File: config.mk
export PLATFORM = ihp-sg13g2
export DESIGN_NAME = instruction_fetch_arbiter
export DESIGN_NICKNAME = d
export VERILOG_FILES = /design/src/rtl/instruction_fetch_arbiter.sv
export SDC_FILE = /design/constraint.sdc
export NUM_CORES = 1
export LEC_CHECK = 0
export ABC_AREA = 1
export BUFFER_PORTS_ARGS = -buffer_cell sg13g2_buf_2
export CORE_ASPECT_RATIO = 0.9
export CORE_MARGIN = 22
export CORE_UTILIZATION = 49
export CTS_BUF_LIST = sg13g2_buf_8 sg13g2_buf_16
export DETAILED_ROUTE_END_ITERATION = 12
export PLACE_DENSITY_LB_ADDON = 0.15
export SYNTH_ARGS = -nofsm -noshare
export SYNTH_HDL_FRONTEND = slang
export SYNTH_SLANG_ARGS = --single-unit
export TNS_END_PERCENT = 5
File: constraint.sdc
create_clock -name clk -period 1.6 [get_ports clk]
set_input_delay 0 -clock clk [delete_from_list [all_inputs] [get_ports clk]]
set_output_delay 0 -clock clk [all_outputs]
set_load 0.05 [all_outputs]
File: src/rtl/instruction_fetch_arbiter.sv
// rtl/instruction_fetch_arbiter.sv - round-robin arbiter from per-warp fetchers to one instruction memory port
module instruction_fetch_arbiter #(
    parameter int NUM_WARPS  = 4,
    parameter int ADDR_WIDTH = 8,
    parameter int DATA_WIDTH = 16
) (
    input  logic                            clk,
    input  logic                            reset,
    input  logic [NUM_WARPS-1:0]            fetch_read_valid,
    input  logic [NUM_WARPS*ADDR_WIDTH-1:0] fetch_read_address,
    output logic [NUM_WARPS-1:0]            fetch_read_ready,
    output logic [DATA_WIDTH-1:0]           fetch_read_data,
    output logic                            mem_read_valid,
    output logic [ADDR_WIDTH-1:0]           mem_read_address,
    input  logic                            mem_read_ready,
    input  logic [DATA_WIDTH-1:0]           mem_read_data,
    output logic                            busy
);

    localparam int IDX_W = $clog2(NUM_WARPS);

    localparam logic [1:0] IDLE = 2'd0;
    localparam logic [1:0] REQ  = 2'd1;
    localparam logic [1:0] RESP = 2'd2;

    logic [1:0]            state;
    logic [IDX_W-1:0]      rr_ptr;
    logic [IDX_W-1:0]      grant_idx;
    logic [IDX_W-1:0]      pick;
    logic [IDX_W-1:0]      cand;
    logic [ADDR_WIDTH-1:0] addr_arr [NUM_WARPS];

    always_comb begin
        for (int i = 0; i < NUM_WARPS; i++) begin
            addr_arr[i] = fetch_read_address[i*ADDR_WIDTH +: ADDR_WIDTH];
        end
    end

    // Walk from the farthest candidate back to rr_ptr+1 so the nearest set bit wins.
    always_comb begin
        pick = '0;
        cand = '0;
        for (int k = NUM_WARPS; k >= 1; k--) begin
            cand = IDX_W'((int'(rr_ptr) + k) % NUM_WARPS);
            if (fetch_read_valid[cand]) begin
                pick = cand;
            end
        end
    end

    always_ff @(posedge clk) begin
        if (!reset) begin
            state            <= IDLE;
            rr_ptr           <= IDX_W'(NUM_WARPS - 1);
            grant_idx        <= '0;
            fetch_read_data  <= '0;
            mem_read_address <= '0;
        end else begin
            case (state)
                IDLE: begin
                    if (|fetch_read_valid) begin
                        grant_idx        <= pick;
                        mem_read_address <= addr_arr[pick];
                        state            <= REQ;
                    end
                end
                REQ: begin
                    if (mem_read_ready) begin
                        fetch_read_data <= mem_read_data;
                        rr_ptr          <= grant_idx;
                        state           <= RESP;
                    end
                end
                RESP:    state <= IDLE;
                default: state <= IDLE;
            endcase
        end
    end

    assign mem_read_valid   = (state == REQ);
    assign busy             = (state != IDLE);
    assign fetch_read_ready = (state == RESP) ? (NUM_WARPS'(1) << grant_idx) : '0;

endmodule
# [Yosys cells after proc, flatten, opt, wreduce, memory -nomap -nowiden]
# Index checks and enable logic that the tools add are counted.
[op_classes] addsub=4 order_cmp=5 eq_ne=4 n_shift=1 mux=19 bitwise_logic=1 reduce_logical=6
[op_table] op="$bmux W8 S2" n=1
[op_table] op="$mux W8" n=2
[op_table] op="$lt A2 B3 Y1 const B" n=4
[op_table] op="$mux W2" n=6
[op_table] op="$bmux W1 S2" n=4
[op_table] op="$reduce_and A2 Y1" n=3
[op_table] op="$add A2 B1 Y2 const B" n=2
[op_table] op="$add A2 B2 Y2 const B" n=2
[op_table] op="$mux W1" n=4
[op_table] op="$mux W4" n=1
[op_table] op="$pmux W2 S2" n=1
[op_table] op="$reduce_or A4 Y1" n=1
[op_table] op="$shl A1 B2 Y4 const A" n=1
[op_table] op="$ge A3 B3 Y1 const B" n=1
[op_table] op="$not A2 Y3" n=1
[op_table] op="$eq A2 B1 Y1 const B" n=1
[op_table] op="$eq A2 B2 Y1 const B" n=1
[op_table] op="$logic_not A2 Y1" n=1
[op_table] op="$ne A2 B1 Y1 const B" n=1
[op_table] op="$ne A2 B2 Y1 const B" n=1
[op_table] op="$reduce_bool A2 Y1" n=1
[word_totals] ff_bits=30 word_cells=45

# [Depth between registers and ports, before layout]
# Gate-level depths: netlist of the first run.
[logic_depth] depth_word=11 depth_mapped=15 ltp_nobuf=14

# [Worst setup path before layout of the first run]
# OpenSTA, ideal clock, no wires.
[synth_path] path_type="register to register" start="register state[1]" end="register mem_read_address[5]" setup_time_ps=123 t_arrival_ps=1189 slack_ps=288 path_stages_with_launch=7 period_less_slack_ps=1312 path_cell_list="dfrbpq_1 inv_1 nand2_1 nor2_1 buf_1 o21ai_1 a21oi_2"
[synth_between] elab_chain_len=2
[synth_rtl] item="from (decl)" line_no="26" text="logic [1:0] state;"
[synth_rtl] item="from (signal assigned)" line_no="53" text="state <= IDLE;"
[synth_rtl] item="from (signal assigned)" line_no="64" text="state <= REQ;"
[synth_rtl] item="from (signal assigned)" line_no="71" text="state <= RESP;"
[synth_rtl] item="$logic_not A2 Y1" line_no="59" text="case (state)"
[synth_rtl] item="$reduce_and A2 Y1 (no line)"
[synth_rtl] item="to (signal assigned)" line_no="63" text="mem_read_address <= addr_arr[pick];"
[synth_rtl] item="to (decl)" line_no="14" text="output logic [ADDR_WIDTH-1:0] mem_read_address,"
# Every way passes these cells.
# A chain may end at the register's enable or synchronous reset.

# [Worst setup path in the final report of the first run]
[layout_path] start="register rr_ptr[0]" end="register mem_read_address[5]"
[layout_between] elab_chain_len=11 elab_cells_between_ends=20 cone_classes="add/sub (4); mux (15); bitwise (1)"
[layout_rtl] item="from (decl)" line_no="27" text="logic [IDX_W-1:0] rr_ptr;"
[layout_rtl] item="from (signal assigned)" line_no="54" text="rr_ptr <= IDX_W'(NUM_WARPS - 1);"
[layout_rtl] item="from (signal assigned)" line_no="70" text="rr_ptr <= grant_idx;"
[layout_rtl] item="$add A2 B1 Y2" line_no="44" text="cand = IDX_W'((int'(rr_ptr) + k) % NUM_WARPS);"
[layout_rtl] item="$bmux W1 S2" line_no="45" text="if (fetch_read_valid[cand]) begin"
[layout_rtl] item="$mux W1 (not written as such)" line_no="45"
[layout_rtl] item="$mux W2 (3 in a row)" line_no="45"
[layout_rtl] item="$mux W2 *" line_no="45"
[layout_rtl] item="$not A2 Y3 (not written as such) *" line_no="63"
[layout_rtl] item="$bmux W8 S2 *" line_no="63"
[layout_rtl] item="$mux W8 (not written as such) * (2 in a row)" line_no="63"
# Mark *: on every way between the ends. The rest lies on a longest branch, timed or not. The select of a mux whose other input is x is not followed.

==> results.md, run 1 <==
- DR WL Metal3: 2.78 mm
- Total CTS buffers: 9
- Most common cell in the synthesized netlist: nand2_1
- Register area share after synthesis: 45.4%
- Syn Inst Count: 239
- Max-fanout violation count: 0
- Starting Density: 50.1%
- # Max-Cap Violations: 0
- Worst skew pair latency: 160 ps
- CTS Buffer Depth: 2
- # DRC: 0
- Post-synth top area cell: dfrbpq_1
- Vias/cell: 4.95
- Post-synthesis average cell area: 13.5 um2
- Top_reg_cell synth: dfrbpq_1
- RSZ-0062 raised after global routing: false
- Synth cell types: 20
- Vias in the first global route: 1848
- Via total after detailed routing: 1820
- Port bufs: 84
- Iter 0 DRT Violations: 54
- Clock skew: 1.79 ps
- CP most frequent cell: nand3_1
- GR Overflow Total: 0
- Synthesis Warnings: 1
- Die W: 130 um
- CP delay by family, top: simple AND/OR/NAND/NOR gates
- Buffer and inverter count on the worst path: 3
- Drt pass-1 iters: 4
- Setup TNS Final: 0 ps
- Initial antenna violation count: 0
- I/O pins: 85
- Final setup fails: 0
- Metal2 WL: 4.56 mm
- Routability cong.: 0.514
- HPWL after DPL: 6.31 mm
- Setup CP Type: register to register
- Final min period: 1420 ps
- Final period util: 88.8%
- Detailed Route WL: 7.45 mm
- Crit Path Max Fanout: 8
- Max transition margin: 91.2%
- Rows: 20
- Hold Crit Class: input pin to register
- Maximum clock rate: 0.704 GHz
- # Post-CTS Setup Buffers: 0
- Core footprint: 6460 um2
- CTS Sinks: 30
- Worst Max-Slew Pin Slew: 220 ps
- Commonest cells in the netlist: 43 x nand2_1, 31 x nand3_1, 30 x dfrbpq_1, 30 x inv_1, 28 x o21ai_1
- Data arrival time of the critical path: 1460 ps
- Layout Cell Area excl Fill: 4450 um2
- Crit path cell chain: buf_2 > nand2_1 > a21oi_1 > nor2_1 > nand2_1 > nand3_1 > buf_1 > buf_2 > nand3_1 > nand3_1 > nand2_2 > a21oi_2
- Clock-pin slew on the worst setup and hold paths: 20 ps
- Cell Area, Placed: 4210 um2
- DR WL/cell: 20.3 um
- Power Density: 516 nW/um2
- # diodes: 0
- Total GRT Usage: 6.70%
- FF+latch count, synth: 30
- Final hold violations: 0
- Top area cells in the synthesized netlist: dfrbpq_1 45%, nand2_1 9.6%, nand3_1 8.7%
- Count of pins over their slew limit: 0
- CP endpoint kind: register
- DRT antenna net count: 0
- Clock tree root driver cell: buf_8
- Nets: 423
- Max incr delay on CP: 220 ps
- Die Area: 15700 um2
- Die height: 121 um
- Crit path required time: 1640 ps
- Pin count of the biggest net entering global routing: 9
- Fraction of layout cells with a size suffix above 1: 31.3%
- Status: completed
- LEAKAGE: 0.149 uW
- VDD IR max: 5.25 mV
- Metal4 routed WL: 112 um
- H-tree Lvls: 3
- CTS tree: built
- Area growth, synth to finish: 37.6%
- First-pass GRT wire length: 11.7 mm
- Synth top area share: 45.4%
- Synth Cell Area: 3240 um2
- Slowest cell on the critical path: dfrbpq_2
- Worst Setup Start Kind: register
- Well Taps: 0
==> registers in the layout (all words and copies together) (netlist names) <==
register	count
mem_read_address	8
grant_idx	2
state	2
rr_ptr	2
fetch_read_data	16
==> placed cells by master, fill, tap and decap left out, drive strengths merged <==
| master | instances |
|---|---|
| nor2 | 13 |
| tiehi | 30 |
| nand3 | 31 |
| o21ai | 28 |
| inv | 33 |
| nand2 | 52 |
| nor2b | 2 |
| a21oi | 27 |
| xnor2 | 1 |
| nor4 | 5 |
| xor2 | 1 |
| buf | 110 |
| nand2b | 3 |
| dfrbpq | 30 |
| a22oi | 2 |
==> through the flow <==
step	cells	worst slack (ps)	util, %	power (uW)	hold slack [ps]
after floorplan	268	288	-	1520	137
after global placement	357	115	65.2	1670	195
after detailed placement	357	46.7	65.2	1680	197
after CTS	368	36.8	68.7	2310	21.8
after global routing	368	23.8	68.9	2410	21.7
final	368	180	68.9	2300	28.9
==> worst min-delay path, stage by stage <==
cell and delay [ps]:
buf_2 80, o21ai_1 50, a21oi_1 30
==> final timing paths <==
check / start / endpoint / slack, ps / cells after the start
max: rr_ptr[0] / mem_read_address[5] / 180 / 12
min reg2reg: fetch_read_data[8] / fetch_read_data[8] / 280 / 2
max reg2reg: rr_ptr[0] / mem_read_address[5] / 180 / 12
min: reset / fetch_read_data[13] / 30 / 3
==> cells by family (layout without fill, tap and decap cells) <==
family / after synthesis / count (layout) / share of synthesized area (%)
compound gates: 57 / 57 / 16.3
xor+xnor: 2 / 2 / 0.897
buf+inv: 43 / 143 / 9.59
flops: 30 / 30 / 45.4
other cells: 1 / 30 / 0.224
simple gates: 106 / 106 / 27.6
==> cell type report <==
type | count | area, um2
inverter | 31 | 176
multi-input combinational | 165 | 1460
tie | 30 | 218
sequential | 30 | 1470
timing repair buffer | 101 | 909
fill | 355 | 2010
clock buffer | 9 | 212
clock inverter | 2 | 10.9
==> power by group <==
part	internal [uW]	switching, uW	total (uW)
logic	189	343	532
clock network	415	204	619
registers	1110	33.8	1150
total	1720	581	2300
==> metal layers <==
layer | track usage [%] | part of all wire, %
Metal2 | 19.6 | 61
Metal3 | 8.93 | 37
Metal4 | 0 | 1.5
Metal5 | 0 | 0
==> timing repair <==
action / in CTS / in global routing
endpoints found under the hold margin: 0 / 0
endpoints found under the setup margin: 0 / 7
gates resized for setup: 0 / 7
hold buffers: 0 / 0
Power figures use the tool's default switching activity.
==> run 2: changes to the inputs <==
- CORE_ASPECT_RATIO: 0.9 -> 1.1
- CORE_UTILIZATION: 49 -> 25
==> results.md, run 2 (synthesis results as in run 1) <==
- Crit path cell chain: buf_2 > nand2_1 > a21oi_1 > nor2_1 > nand2_1 > nand2_1 > nand2_1 > buf_1 > buf_2 > nand3_1 > nand3_1 > nand2_1 > a21oi_1
- Total GRT Usage: 4.73% (-2.0 points)
- Slowest cell on the critical path: dfrbpq_1
- GR Overflow Total: 0 (unchanged)
- Die height: 163 um (+35%)
- Port bufs: 84 (unchanged)
- # Max-Cap Violations: 0 (unchanged)
- Detailed Route WL: 8.41 mm (+13%)
- Max-fanout violation count: 0 (unchanged)
- CP most frequent cell: nand2_1
- Well Taps: 0 (unchanged)
- Clock tree root driver cell: buf_8
- Max incr delay on CP: 260 ps (+40 ps)
- CTS Sinks: 30 (unchanged)
- I/O pins: 85 (unchanged)
- # Post-CTS Setup Buffers: 0 (unchanged)
- Metal4 routed WL: 22 um (-80%)
- Nets: 426 (+0.71%)
- Vias/cell: 4.98 (+0.72%)
- HPWL after DPL: 7.10 mm (+13%)
- Buffer and inverter count on the worst path: 3 (unchanged)
- Vias in the first global route: 1964 (+6.3%)
- Power Density: 518 nW/um2 (+0.39%)
- Maximum clock rate: 0.690 GHz (-2.0%)
- Fraction of layout cells with a size suffix above 1: 30.5% (-0.79 points)
- Total CTS buffers: 9 (unchanged)
- DR top layer: Metal4
- Flop pwr share: 49.7% (-0.2 points)
- Die Area: 24900 um2 (+59%)
- Clock skew: 2.07 ps (+0.276 ps)
- Net switching fraction of the power: 25.9% (+0.59 points)
- First-pass GRT wire length: 12.8 mm (+9.1%)
- Final min period: 1450 ps (+28.7 ps)
- DR WL Metal3: 4.23 mm (+52%)
- Biggest registers after layout: fetch_read_data (16), mem_read_address (8)
- Layout Cell Area excl Fill: 4450 um2 (unchanged)
- Drt pass-1 iters: 4 (unchanged)
- Placed cell count: 360 (+0.84%)
- Worst skew pair latency: 170 ps (about the same)
- Final setup fails: 0 (unchanged)
- CTS tree: built
- Net Switching: 596 uW (+2.7%)
- LEAKAGE: 0.528 uW (+260%)
- Largest register FFs: 16 (unchanged)
- Core footprint: 12700 um2 (+96%)
- Rows: 31 (+55%)
- DR WL/cell: 22.7 um (+12%)
- VDD IR max: 6.79 mV (+29%)
- Pin count of the biggest net entering global routing: 9 (unchanged)
- Worst hold slack: 26.5 ps (-2.33 ps)
- CTS Buffer Depth: 2 (unchanged)
- CP endpoint kind: register
- Area growth, synth to finish: 37.6% (unchanged)
- Hold_buf cts: 0 (unchanged)
- Most flop-heavy register: fetch_read_data
- Hold Crit Class: input pin to register
- Status: completed
- Routability cong.: 0.552 (+7.3%)
- Layout Cells excl Fill: 371 (+0.82%)
- Iter 0 DRT Violations: 53 (-1.9%)
- Clk network pwr share: 27.5% (+0.6 points)
- Crit path required time: 1640 ps (about the same)
- Starting Density: 25.6% (-25 points)
- CP delay by family, top: simple AND/OR/NAND/NOR gates
- Data arrival time of the critical path: 1490 ps (+30 ps)
- Metal2 WL: 4.15 mm (-9.0%)
- # diodes: 0 (unchanged)
- Final period util: 90.6% (+1.8 points)
- Die W: 152 um (+18%)
- Clock-pin slew on the worst setup and hold paths: 30 ps (about the same)
- Initial antenna violation count: 0 (unchanged)
- Worst Max-Slew Pin Slew: 184 ps (-36.4 ps)
- Via total after detailed routing: 1848 (+1.5%)
- Fillers: 877 (+150%)
- RSZ-0062 raised after global routing: false
- Comb power frac: 22.8% (-0.4 points)
- DRT antenna net count: 0 (unchanged)
- Most frequent cells in the layout: 90 x buf_2, 43 x nand2_1, 31 x inv_1, 31 x nand3_1
- H-tree Lvls: 3 (unchanged)
- Setup TNS Final: 0 ps (unchanged)
- Final hold violations: 0 (unchanged)
- Setup CP Type: register to register
- Worst Setup Start Kind: register
- # DRC: 0 (unchanged)
- Crit Path Max Fanout: 8 (unchanged)
- Cell Area, Placed: 4220 um2 (+0.17%)
- Commonest non-fill, non-tap cell in the layout: buf_2
- Power Total: 2310 uW (+0.39%)
- Max transition margin: 92.7% (+1.5 points)
- Count of pins over their slew limit: 0 (unchanged)
- Internal: 1710 uW (-0.42%)
run 2: stage by stage:
stage	utilization, %	setup slack, ps
final	35.2	151
after global routing	35.2	24.2
after CTS	35.1	78.4
after detailed placement	33.3	94.1
after global placement	33.3	112
after floorplan	-	288
run 2: final timing paths:
kind | start | endpoint | cells after the start | slack, ps
max | rr_ptr[0] | mem_read_address[4] | 13 | 150
min | mem_read_ready | state[1] | 3 | 30
min reg2reg | fetch_read_data[4] | fetch_read_data[4] | 2 | 280
max reg2reg | rr_ptr[0] | mem_read_address[4] | 13 | 150
run 2: what timing repair did:
action / in CTS / in global routing
gates resized for setup: 0 / 5
hold endpoints to repair: 0 / 0
endpoints found under the setup margin: 0 / 6
run 2: power by group through the flow:
stage | clock [uW] | sequential, uW | combinational (uW)
detailed placement | 0 | 1160 | 529
global route | 690 | 1160 | 585
floorplan | 0 | 1250 | 268
finish | 635 | 1150 | 526
CTS | 655 | 1150 | 530
global placement | 0 | 1150 | 529
run 2: layer usage:
metal / vias up / track usage, %
Metal1: 1043 / -
Metal2: 796 / 10.5
Metal3: 9 / 8.64
Metal4: 0 / 0
Metal5: - / 0
run 2: cell type report:
type	count	area, um2	area share, %
multi-input cells	165	1450	32.5
inverters	31	176	3.95
clock buffers	9	212	4.77
flip-flops and latches	30	1470	33.0
tie cells	30	218	4.89
repair buffers	104	918	20.6
clock inverters	2	10.9	0.244
run 2: worst reg2reg max path, stage delays in order (launching register included):
cell      delay, ps
dfrbpq_1        260
buf_2           140
nand2_1         100
a21oi_1         100
nor2_1           50
nand2_1          50
nand2_1          50
nand2_1          50
buf_1           120
buf_2           140
nand3_1          90
nand3_1          60
nand2_1          50
a21oi_1          60
==> run 3: changes to the inputs <==
- ABC_CLOCK_PERIOD_IN_PS: unset -> 1600
- CORE_UTILIZATION: 25 -> 30
==> results.md, run 3 (synthesis results as in run 1) <==
- H-tree Lvls: 3 (unchanged)
- Power Density: 518 nW/um2 (about the same)
- Well Taps: 0 (unchanged)
- Iter 0 DRT Violations: 77 (+45%)
- Total CTS buffers: 9 (unchanged)
- Maximum clock rate: 0.702 GHz (+1.7%)
- DR WL/cell: 21.3 um (-6.1%)
- HPWL after DPL: 6.59 mm (-7.2%)
- Initial antenna violation count: 0 (unchanged)
- VDD IR max: 2.41 mV (-65%)
- Core footprint: 10500 um2 (-17%)
- Most frequent cells in the layout: 87 x buf_2, 43 x nand2_1, 31 x inv_1, 31 x nand3_1
- CTS tree: built
- First-pass GRT wire length: 12.0 mm (-6.3%)
- GRT busiest layer: Metal2
- # DRC: 0 (unchanged)
- Data arrival time of the critical path: 1470 ps (-20 ps)
- Max-fanout violation count: 0 (unchanged)
- Clock skew: 1.23 ps (-0.838 ps)
- Buffer and inverter count on the worst path: 3 (unchanged)
- Die Area: 21900 um2 (-12%)
- Worst Max-Slew Pin Slew: 198 ps (+14.6 ps)
- Final setup fails: 0 (unchanged)
- Largest register FFs: 16 (unchanged)
- LEAKAGE: 0.394 uW (-25%)
- Pin count of the biggest net entering global routing: 9 (unchanged)
- Worst Setup Start Kind: register
- Crit path required time: 1650 ps (about the same)
- Starting Density: 30.9% (+5.3 points)
- Status: completed
- Net switching fraction of the power: 25.8% (-0.099 points)
- Slowest cell on the critical path: dfrbpq_1
- RSZ-0062 raised after global routing: false
- Internal: 1710 uW (+0.31%)
- Fraction of layout cells with a size suffix above 1: 29.9% (-0.54 points)
- Metal4 Usage GRT: 0% (unchanged)
- Clock tree root driver cell: buf_8
- Max incr delay on CP: 200 ps (-60 ps)
- Routability cong.: 0.569 (+3.0%)
- CP most frequent cell: nand2_1
- DRT antenna net count: 0 (unchanged)
- # diodes: 0 (unchanged)
- Crit Path Max Fanout: 8 (unchanged)
- Hold Crit Class: input pin to register
- Setup TNS Final: 0 ps (unchanged)
- Die W: 143 um (-6.2%)
- CP endpoint kind: register
- Max transition margin: 92.1% (-0.58 points)
- Hold_buf cts: 0 (unchanged)
- Post_cts resized: 0 (unchanged)
- Crit path cell chain: buf_2 > inv_4 > nand2_1 > nand2_1 > nand2_1 > nand2_1 > nand2_1 > nand3_1 > nand2_2 > buf_1 > nand2_1 > nand3_1 > nand2_1 > a21oi_1
- Nets: 426 (unchanged)
- Net Switching: 595 uW (-0.22%)
- CTS Buffer Depth: 2 (unchanged)
- Count of pins over their slew limit: 0 (unchanged)
- Clk network pwr share: 27.6% (about the same)
- Biggest registers after layout: fetch_read_data (16), mem_read_address (8)
- Clock-pin slew on the worst setup and hold paths: 20 ps (about the same)
- Setup CP Type: register to register
- Vias in the first global route: 2011 (+2.4%)
- CP delay by family, top: simple AND/OR/NAND/NOR gates
- GR Overflow Total: 0 (unchanged)
- Post-layout util: 42.6% (+7.5 points)
- Via total after detailed routing: 1853 (+0.27%)
- Port bufs: 84 (unchanged)
- Final min period: 1420 ps (-24.6 ps)
- Final hold violations: 0 (unchanged)
- CTS Sinks: 30 (unchanged)
- GRT Metal3 Usage: 8.68% (+0.038 points)
- # Max-Cap Violations: 0 (unchanged)
- Vias/cell: 4.99 (+0.27%)
- # Post-CTS Setup Buffers: 0 (unchanged)
- I/O pins: 85 (unchanged)
- Worst skew pair latency: 170 ps (about the same)
- Flop pwr share: 49.5% (-0.2 points)
- Most flop-heavy register: fetch_read_data
- Detailed Route WL: 7.90 mm (-6.1%)
- Area growth, synth to finish: 38.0%
- Rows: 28 (-9.7%)
- Final period util: 89.0% (-1.5 points)
- Total GRT Usage: 5.08% (+0.35 points)
- Drt pass-1 iters: 4 (unchanged)
- Die height: 153 um (-6.4%)
- Commonest non-fill, non-tap cell in the layout: buf_2
- Comb power frac: 22.9% (about the same)
- Metal2 Use GR: 11.9% (+1.5 points)
run 3: cell types whose count changed in the layout (fill, tap and decap cells not counted):
cell / previous run / this run
buf_2: 90 / 87
buf_1: 14 / 16
buf_8: 9 / 10
run 3: final cells by class:
cell class / instances / area (um2)
clock buffers: 9 / 212
clock inverters: 2 / 10.9
fillers: 692 / 6000
inverters: 31 / 176
multi-input cells: 165 / 1450
flip-flops and latches: 30 / 1470
tie cells: 30 / 218
repair buffers: 104 / 929
run 3: worst paths after layout:
kind,slack (ps),start,end,depth (start not counted)
max,180,rr_ptr[0],mem_read_address[1],14
min,20,reset,fetch_read_data[5],3
max reg2reg,180,rr_ptr[0],mem_read_address[1],14
min reg2reg,280,fetch_read_data[15],fetch_read_data[15],2
run 3: tightest hold or removal path: stages:
cell and delay (ps):
buf_2 80, o21ai_1 40, a21oi_1 30
run 3: power groups by stage:
stage	Sequential [uW]	Clock [uW]	Combinational (uW)
after floorplan	1250	0	268
after global placement	1150	0	535
after detailed placement	1150	0	534
after CTS	1140	651	536
after global routing	1150	680	586
final	1140	637	530
run 3: per-layer routing:
| layer | up-vias | routed length (um) | share of wire [%] |
|---|---|---|---|
| Metal1 | 1044 | - | - |
| Metal4 | 0 | 44 | 0.56 |
| Metal3 | 13 | 3880 | 49 |
| Metal2 | 796 | 3970 | 50 |
| Metal5 | - | 0 | 0 |
run 3: metrics by stage:
step | setup WS [ps] | power, uW | cell area [um2] | hold slack (ps) | cells
3_3_place_gp | 182 | 1690 | 4240 | 202 | 360
5_1_grt | 6.15 | 2420 | 4460 | 27.2 | 371
6_report | 176 | 2310 | 4460 | 18.8 | 371
2_1_floorplan | 288 | 1520 | 3450 | 137 | 268
3_5_place_dp | 167 | 1690 | 4240 | 202 | 360
4_1_cts | 145 | 2330 | 4460 | 21.2 | 371
